`src/rtl/mem_arbiter.sv`:
```
// Arbiter sharing one fixed-latency single-ported memory between the fetch
// (read-only) port and the data (read/write) port, with bounded inst starvation.
module mem_arbiter #(
  parameter int MEM_LAT     = 2,
  parameter int MAX_DSTREAK = 4,
  parameter int AW          = 32,
  parameter int DW          = 32
) (
  input  logic          clk,
  input  logic          rst,
  input  logic          i_req,
  input  logic [AW-1:0] i_addr,
  output logic [DW-1:0] i_rdata,
  output logic          i_valid,
  output logic          i_stall,
  input  logic          d_req,
  input  logic          d_wr,
  input  logic [AW-1:0] d_addr,
  input  logic [DW-1:0] d_wdata,
  output logic [DW-1:0] d_rdata,
  output logic          d_valid,
  output logic          d_stall,
  output logic          mem_en,
  output logic          mem_wr,
  output logic [AW-1:0] mem_addr,
  output logic [DW-1:0] mem_wdata,
  input  logic [DW-1:0] mem_rdata,
  output logic          busy
);

  localparam int CW = (MEM_LAT > 1) ? $clog2(MEM_LAT) : 1;
  localparam int SW = $clog2(MAX_DSTREAK + 1);

  typedef enum logic [1:0] {IDLE, ISSUE, WAIT, RESP} state_t;

  state_t        state;
  logic          owner;
  logic          wr_lat;
  logic [CW-1:0] cnt;
  logic [SW-1:0] streak;

  function automatic logic [SW-1:0] sat_inc(input logic [SW-1:0] v);
    return (v == SW'(MAX_DSTREAK)) ? v : v + SW'(1);
  endfunction

  assign busy    = (state != IDLE);
  assign i_stall = i_req & ~i_valid;
  assign d_stall = d_req & ~d_valid;

  always_ff @(posedge clk or negedge rst) begin
    if (!rst) begin
      state     <= IDLE;
      owner     <= 1'b0;
      wr_lat    <= 1'b0;
      cnt       <= '0;
      streak    <= '0;
      mem_en    <= 1'b0;
      mem_wr    <= 1'b0;
      mem_addr  <= '0;
      mem_wdata <= '0;
      i_rdata   <= '0;
      d_rdata   <= '0;
      i_valid   <= 1'b0;
      d_valid   <= 1'b0;
    end else begin
      case (state)
        IDLE: begin
          // Data wins unless the contested-data streak has hit its bound.
          if (d_req && !(i_req && streak == SW'(MAX_DSTREAK))) begin
            owner     <= 1'b1;
            wr_lat    <= d_wr;
            mem_wr    <= d_wr;
            mem_addr  <= d_addr;
            mem_wdata <= d_wdata;
            mem_en    <= 1'b1;
            state     <= ISSUE;
            if (i_req) streak <= sat_inc(streak);
          end else if (i_req) begin
            owner    <= 1'b0;
            wr_lat   <= 1'b0;
            mem_wr   <= 1'b0;
            mem_addr <= i_addr;
            mem_en   <= 1'b1;
            streak   <= '0;
            state    <= ISSUE;
          end
        end
        ISSUE: begin
          mem_en <= 1'b0;
          mem_wr <= 1'b0;
          cnt    <= CW'(MEM_LAT - 1);
          state  <= WAIT;
        end
        WAIT: begin
          if (cnt == '0) begin
            if (!wr_lat) begin
              if (owner) d_rdata <= mem_rdata;
              else       i_rdata <= mem_rdata;
            end
            if (owner) d_valid <= 1'b1;
            else       i_valid <= 1'b1;
            state <= RESP;
          end else begin
            cnt <= cnt - CW'(1);
          end
        end
        RESP: begin
          // Requests are deliberately ignored here so a requester can
          // present its next request in the valid cycle.
          i_valid <= 1'b0;
          d_valid <= 1'b0;
          state   <= IDLE;
        end
        default: state <= IDLE;
      endcase
    end
  end

endmodule

```
`config.mk`:
```
export PLATFORM = asap7
export DESIGN_NAME = mem_arbiter
export DESIGN_NICKNAME = d
export VERILOG_FILES = /design/src/rtl/mem_arbiter.sv
export SDC_FILE = /design/constraint.sdc
export NUM_CORES = 1
export LEC_CHECK = 0
export BUFFER_PORTS_ARGS = -buffer_cell BUFx2_ASAP7_75t_R
export CAP_MARGIN = 10
export CORE_MARGIN = 1
export CORE_UTILIZATION = 55
export CORNER = TC
export CTS_CLUSTER_SIZE = 25
export DETAILED_ROUTE_END_ITERATION = 10
export GPL_TIMING_DRIVEN = 0
export HOLD_SLACK_MARGIN = 10.0
export PLACE_DENSITY = 0.95
export SLEW_MARGIN = 20
export SYNTH_ARGS = -nofsm -noshare
export SYNTH_HDL_FRONTEND = slang
export SYNTH_SLANG_ARGS = --single-unit
```
`constraint.sdc`:
```
# times in ps, capacitances in fF
create_clock -name clk -period 694 [get_ports clk]
set_clock_uncertainty 5 [all_clocks]
set_input_delay 104.1 -clock clk [delete_from_list [all_inputs] [get_ports clk]]
set_output_delay 104.1 -clock clk [all_outputs]
set_load 2 [all_outputs]
```
* After elaboration in Yosys (flattened, before gate mapping)
Index checks and enable logic that the tools add are counted.
Storage, ports and cells: flip-flop bits (word level) 140, input port bits 133, word-level logic and storage cells 74
Cells by class: add/subtract/negate cells 2, equal/unequal tests 9, muxes and demuxes 25, bitwise gates (word level) 7, reduce and logical (&&, ||, !) cells 18
Operators with widths (count):
- two-way mux 32 bit | 2
- two-way mux 3 bit | 4
- two-way mux 1 bit | 10
- one-hot mux 1 bit (2 select lines) | 5
- nonzero test 2 bit | 5
- AND reduction 3 bit | 3
- inequality test 2 bit, second input constant | 4
- one-hot mux 2 bit (4 select lines) | 1
- AND reduction 2 bit | 4
- AND reduction 4 bit | 2
- two-way mux 2 bit | 3
- inverter 1 bit | 5
- equality test 2 bit, second input constant | 2
- adder 3 x 1 -> 3 bit, second input constant | 1
- equality test 3 bit, second input constant | 1
- inequality test 3 bit, second input constant | 1
- bitwise AND 1 bit | 2
- equality test 2 x 1 -> 1 bit, second input constant | 1
- logical AND 1 bit | 2
- logical NOT 2 bit | 1
- logical NOT 1 bit | 1
- subtractor 1 bit, second input constant | 1

* Depth between registers and ports, before layout
Gate-level depths: netlist of run 1.
depth in word-level cells 6, depth in mapped cells 8, mapped depth without buffers 4

* Worst setup path after synthesis of run 1
Ideal clock, no wire load.
kind register to output, start point reg state[1], end point out busy, data arrival time 178.5 ps, required time 584.9 ps, setup slack 406.4 ps, stages on the path, launching flop included 6, cells stage by stage DFFASRHQNx1 BUFx6f AND2x2 BUFx3 BUFx2 INVx1
On the way: longest elaborated chain between the ends 1
RTL lines:
- from (decl) | line 36 | state_t state;
- from (signal assigned) | line 52 | state <= IDLE;
- from (signal assigned) | line 76 | state <= ISSUE;
- from (signal assigned) | line 85 | state <= ISSUE;
- nonzero test 2 bit | line 46 | assign busy = (state != IDLE);
- to (decl) | line 28 | output logic busy
No other way between the ends.

* Final worst setup path of run 1
Same ends and word-level chain as after synthesis.

==> results of run 1 <==
==> logic make-up after synthesis <==
kind of cell	count (synthesis)	share of synthesized area
AND/OR/NAND/NOR	149	0.1350
AO/OA/AOI/OAI	174	0.1987
adder cells (fa/ha/maj)	1	0.001344
XOR/XNOR	1	0.001642
flip-flops	140	0.5434
other	1	0.0004479
buffers and inverters	184	0.1194
==> area by class of cell <==
type | instances | share of cell area
clock buffer | 19 | 0.02746
multi-input combinational | 325 | 0.2497
tap | 98 | 0.02171
timing repair buffer | 268 | 0.1543
tie | 140 | 0.04651
sequential | 140 | 0.4031
clock inverter | 13 | 0.008638
buffer | 42 | 0.04086
inverter | 142 | 0.04773
==> critical path: stages, from the launching register on <==
cell and delay [ps]:
DFFASRHQNx1 60, BUFx6f 26, AND2x2 26, BUFx3 28, BUFx2 34, INVx1 12
BUFx2 22
==> layer usage <==
layer | track usage | share of wire | vias to the layer above
M1 | - | - | 2755
M2 | 0.2446 | 0.31 | 3828
M3 | 0.2135 | 0.46 | 647
M4 | 0.07033 | 0.17 | 142
M5 | 0.04324 | 0.062 | 0
M6 | 0 | 0 | 0
M7 | 0 | 0 | -
==> worst max-delay path by stage <==
stage | from | to | slack, ps | cells past startpoint
2_1_floorplan | state[1] | busy | 406 | 5
3_3_place_gp | rst | d_rdata[28] | 338 | 1
3_5_place_dp | state[1] | busy | 380 | 6
4_1_cts | state[1] | busy | 291 | 6
5_1_grt | state[1] | busy | 279 | 6
6_report | state[1] | busy | 292 | 6
==> stage by stage <==
| step | utilization | cells | cell area, um^2 | power [mW] | hold WS (ps) |
|---|---|---|---|---|---|
| 2_1_floorplan | - | 789 | 103.7 | 0.9327 | 50.16 |
| 3_3_place_gp | 0.7169 | 1153 | 126.0 | 1.114 | 51.55 |
| 3_5_place_dp | 0.7221 | 1155 | 126.9 | 1.125 | 52.02 |
| 4_1_cts | 0.7491 | 1187 | 131.7 | 1.340 | 20.61 |
| 5_1_grt | 0.7491 | 1187 | 131.7 | 1.382 | 16.31 |
| 6_report | 0.7491 | 1187 | 131.7 | 1.336 | 18.68 |
==> report_power, final <==
part	total, mW	internal [mW]	leakage (nW)	switching, mW
Combinational	0.646	0.314	60.2	0.332
Clock	0.216	0.116	6.67	0.100
Sequential	0.474	0.398	24.1	0.0759
Total	1.34	0.828	90.9	0.508
==> Yosys cell counts, drive strengths merged <==
master | count | area share
INV | 142 | 0.064
DFFASRHQN | 140 | 0.54
AO21 | 101 | 0.099
NOR2 | 66 | 0.060
BUF | 42 | 0.055
NAND2 | 35 | 0.031
AND3 | 34 | 0.030
AOI22 | 34 | 0.051
AOI21 | 32 | 0.038
AND2 | 6 | 0.0054
OR3 | 4 | 0.0036
AO32 | 3 | 0.0036
AND4 | 2 | 0.0021
AND5 | 2 | 0.0024
AO31 | 1 | 0.0024
MAJ | 1 | 0.0013
OA211 | 1 | 0.0012
OA22 | 1 | 0.0015
OA31 | 1 | 0.0022
TIEHI | 1 | 0.00045
XOR2 | 1 | 0.0016
==> registers in the layout (all words and copies together) (netlist names), 2 cells and up <==
register,flops
d_rdata,32
i_rdata,32
mem_addr,32
mem_wdata,32
streak,3
state,2
==> impl_results.md, run 1 <==
- Outcome: finished, final reports clean
- Worst-path clk slew: 17 ps
- Final wirelength: 2.176 mm
- Cell Area, Synth: 97.66 um^2
- Reg2reg end: mem_addr[28]
- DRC: 0
- DR WL/cell: 1.833 um
- Total GRT Usage: 0.1148
- Routed wl M3: 999 um
- M4 wire length: 362 um
- Die Ht: 15.33 um
- DRT M2 WL: 680 um
- Worst ir drop on vdd: 3236 uV
- Place WS: 380.1 ps
- Crit path time final: 402.4 ps
- Final setup viols: 0
- Ant. Diodes: 0
- R2R setup slack: 424 ps
- Total number of vias: 7372
- Yosys reg bits: 140
- GRT Residual Overflow: 0
- Bufs on Longest Clock Path: 2
- Setup TNS: 0 ps
- Clock latency on the worst-skew pair: 82 ps
- Slew Limit Fails: 0
- Multi-input logic area: 32.88 um^2
- Worst R2R Path Depth: 6
- Core area: 175.7 um^2
- Die width: 15.33 um
- Synth unique cells: 29
- LEAKAGE: 90.91 nW
- Num rows: 49
- CTS tree: done
- Pin count of the biggest net entering global routing: 58
- First drt pass iteration count: 4
- Worst Tran Pin Value: 98.84 ps
- Dpl hpwl: 1.709 mm
- H-tree depth: 4
- Starting Density: 0.5557
- Sequential share of the synthesized area: 0.5434
- Total clock sinks: 140
- Commonest non-fill, non-tap cell in the layout: BUFx2
- Critical-path maximum fanout: 10
- CTS root buf: BUFx4
- Pwr dens: 10150 nW/um^2
- DR vias/cell: 6.211
- Global-route wire length before repair: 3.438 mm
- RSZ-0062 raised after global routing: false
- Area growth syn-to-layout: 34.82%
- Antenna Nets Post-Route: 0
- Total Nets Final: 1209
- Tcrit/Tclk final: 0.5798
- Setup ws final: 291.6 ps
- TritonCTS Buffers: 17
- Sequential cell area: 53.07 um^2
- Reg2reg start: streak[0]
- Final hold violations: 0
- Initial drt markers: 143
- Post_cts resized: 0
- Final GP Congestion: 0.5775
- Crit path arrival time: 293 ps
- Buffer count from post-CTS setup fixing: 0
- Critical path type: flop to output pin
- Syn Area/Cell: 0.1502 um^2
- Die Footprint: 234.9 um^2
- Fmax: 2485 MHz
- Share of layout cells above drive strength 1: 0.3792
- Worst Setup Start Kind: flop
- Most frequent cells in the layout: 279 x BUFx2, 140 x INVx1, 140 x DFFASRHQNx1, 140 x TIEHIx1, 65 x NOR2x1
- YS warnings: 1
- # IOs: 268
- CP Capture Type: output pin
- Fillers: 835
- Req. time, crit path: 585 ps
- Port Buffers: 266
- Slew headroom: 0.6911
- Vias in the first global route: 7042
- Max_cap viols: 0
- Post-synthesis cell count: 650
- CTS Hold Bufs: 0
- Worst min path class: input port to asynchronous set/reset pin
No activity file was read; power rests on OpenSTA's default activity.
==> inputs of run 2 (changes only) <==
--- a/config.mk
+++ b/config.mk
@@ -8,13 +8,13 @@
 export BUFFER_PORTS_ARGS = -buffer_cell BUFx2_ASAP7_75t_R
 export CAP_MARGIN = 10
 export CORE_MARGIN = 1
-export CORE_UTILIZATION = 55
+export CORE_UTILIZATION = 47
 export CORNER = TC
 export CTS_CLUSTER_SIZE = 25
 export DETAILED_ROUTE_END_ITERATION = 10
 export GPL_TIMING_DRIVEN = 0
 export HOLD_SLACK_MARGIN = 10.0
-export PLACE_DENSITY = 0.95
+export PLACE_DENSITY = 0.87
 export SLEW_MARGIN = 20
 export SYNTH_ARGS = -nofsm -noshare
 export SYNTH_HDL_FRONTEND = slang
==> constraint.sdc (replaced) <==
# times in ps, capacitances in fF
create_clock -name clk -period 360 [get_ports clk]
set_clock_uncertainty 5 [all_clocks]
set_input_delay 54 -clock clk [delete_from_list [all_inputs] [get_ports clk]]
set_output_delay 54 -clock clk [all_outputs]
set_load 2 [all_outputs]
==> run 2 against run 1 <==
Effect of this change:
- final cell count grew 21%
- critical path depth down 1
- die area up 15%
- setup slack lost 260 ps
- combinational power is 110% higher
- core utilization shrank 2.2 points
- power rose by 100%
- largest power group unchanged
==> impl_results.md, run 2 (synthesis gave the netlist of run 1 again) <==
- Die Ht: 16.41 um (was 15.33 um)
- Outcome: finished, final reports clean (unchanged)
- Hold Worst Slack: 14.27 ps (was 18.68 ps)
- # IOs: 268 (unchanged)
- Final hold violations: 0 (unchanged)
- Total Nets Final: 1447 (was 1209)
- Num rows: 53 (was 49)
- DR vias/cell: 6.052 (was 6.211)
- Starting Density: 0.4751 (was 0.5557)
- Slew headroom: 0.5461 (was 0.6911)
- TritonCTS Buffers: 17 (unchanged)
- CTS root buf: BUFx4 (unchanged)
- Initial drt markers: 114 (was 143)
- Bufs on Longest Clock Path: 2 (unchanged)
- CP Capture Type: output pin (unchanged)
- Clock latency on the worst-skew pair: 87 ps (was 82 ps)
- DR WL/cell: 1.853 um (was 1.833 um)
- NetSw: 1.031 mW (was 0.5084 mW)
- Final GP Congestion: 0.5630 (was 0.5775)
- CTS tree: done (unchanged)
- Pwr dens: 18250 nW/um^2 (was 10150 nW/um^2)
- Critical-path maximum fanout: 19 (was 10)
- Final wirelength: 2.654 mm (was 2.176 mm)
- Clock power frac: 0.161 (was 0.162)
- DRC: 0 (unchanged)
- Port Buffers: 266 (unchanged)
- Final setup viols: 0 (unchanged)
- Int Pwr: 1.697 mW (was 0.8277 mW)
- Worst-path clk slew: 16 ps (was 17 ps)
- Crit path arrival time: 272 ps (was 293 ps)
- RSZ-0062 raised after global routing: false (unchanged)
- Worst Path Buf+Inv: 4 (was 5)
- Share of layout cells above drive strength 1: 0.4902 (was 0.3792)
- First drt pass iteration count: 4 (unchanged)
- Commonest non-fill, non-tap cell in the layout: BUFx2 (unchanged)
- Die Footprint: 269.4 um^2 (was 234.9 um^2)
- Worst ir drop on vdd: 5460 uV (was 3236 uV)
- Worst Setup Start Kind: flop (unchanged)
- Total number of vias: 8667 (was 7372)
- Most frequent cells in the layout: 516 x BUFx2, 140 x INVx1, 140 x DFFASRHQNx1, 140 x TIEHIx1, 65 x NOR2x1 (was 279 x BUFx2, 140 x INVx1, 140 x DFFASRHQNx1, 140 x TIEHIx1, 65 x NOR2x1)
- Req. time, crit path: 301 ps (was 585 ps)
- Sw Ratio: 0.3778 (was 0.3805)
- Max_cap viols: 0 (unchanged)
- LEAKAGE: 107.7 nW (was 90.91 nW)
- Worst Tran Pin Value: 145.3 ps (was 98.84 ps)
- Tot Pwr: 2.728 mW (was 1.336 mW)
- CP delay by family, top: buffers and inverters (unchanged)
- Comb power frac: 0.504 (was 0.484)
- Critical Path Max Stage Delay: 60 ps (about the same)
- Buffer count from post-CTS setup fixing: 0 (unchanged)
- GRT Residual Overflow: 0 (unchanged)
- Sequential Power Share: 0.335 (was 0.355)
- Post_cts resized: 0 (unchanged)
- Fmax: 3025 MHz
- Core area: 205.5 um^2 (was 175.7 um^2)
- H-tree depth: 4 (unchanged)
- Global-route wire length before repair: 4.168 mm (was 3.438 mm)
- Vias in the first global route: 8612 (was 7042)
- Ant. Diodes: 0 (unchanged)
- Crit-path cells: BUFx6f > AND2x2 > BUFx3 > INVx1 > BUFx2 (was BUFx6f > AND2x2 > BUFx3 > BUFx2 > INVx1 > BUFx2)
- Crit-path slowest cell: DFFASRHQNx1 (unchanged)
- Setup TNS: 0 ps (unchanged)
- Total clock sinks: 140 (unchanged)
- Slew Limit Fails: 0 (unchanged)
- Pin count of the biggest net entering global routing: 61 (was 58)
- Die width: 16.41 um (was 15.33 um)
- Dpl hpwl: 1.702 mm (was 1.709 mm)
- Antenna Nets Post-Route: 0 (unchanged)
- Crit path time final: 330.6 ps
- Worst min path class: input port to flop (was input port to asynchronous set/reset pin)
- Area growth syn-to-layout: 53.06% (was 34.82%)
- Critical path type: flop to output pin (unchanged)
- Total GRT Usage: 0.1201 (was 0.1148)
- Tcrit/Tclk final: 0.9183
==> run 2: path summary, 6_finish.rpt <==
kind	slack, ps	cells after the start	end	startpoint
hold reg to reg	63	2	mem_wr	mem_wr
hold / removal	14	4	mem_wdata[2]	d_wdata[2]
min in group asynchronous	17	4	mem_wdata[10]	rst
setup reg to reg	71	7	mem_addr[23]	streak[0]
max in group asynchronous	262	4	state[1]	rst
setup / recovery	29	5	busy	state[0]
==> run 2: layout make-up <==
cell class              instances  area (um^2)
plain buffers                  41        5.307
well taps                     106        3.091
flip-flops and latches        140        53.07
clock inverters                11        1.035
multi-input cells             325        32.88
fillers                       898        56.07
inverters                     142        6.284
clock buffers                  20        3.951
tie cells                     140        6.124
repair buffers                507        37.73
==> run 2: metrics by stage <==
step                instances  setup WS (ps)  area [um^2]    util
global route             1432          21.15        149.5  0.7272
floorplan                 789          111.4        103.7       -
finish                   1432          29.41        149.5  0.7272
detailed placement       1163          92.54        127.1  0.6185
global placement         1161          49.14        126.2  0.6141
CTS                      1424          7.422        148.9  0.7244
==> run 2: metal layers <==
metal / vias up / track usage / wire, um
M5: 0 / 0.03554 / 134
M4: 138 / 0.06438 / 429
M3: 780 / 0.2430 / 1291
M1: 3230 / - / -
M7: - / 0 / 0
M6: 0 / 0 / 0
M2: 4519 / 0.2489 / 799
==> run 2: power by group through the flow <==
stage / Clock, mW / Sequential [mW] / Combinational [mW]
after floorplan: 0 / 0.900 / 0.898
after global placement: 0 / 0.917 / 1.23
after detailed placement: 0 / 0.919 / 1.25
after CTS: 0.442 / 0.911 / 1.36
after global routing: 0.455 / 0.925 / 1.44
final: 0.439 / 0.914 / 1.37
==> run 2: worst reg2reg max path: stages (launching register included) <==
cell	delay [ps]
DFFASRHQNx1	76
INVx1	27
OA31x2	44
BUFx4f	31
BUFx4f	34
AOI21x1	16
AOI22x1	17
BUFx2	22
==> run 2: repair_timing <==
action / 4_1_cts / 5_1_grt
setup endpoints to repair: 0 / 1
endpoints found under the hold margin: 165 / 9
hold buffers: 230 / 9
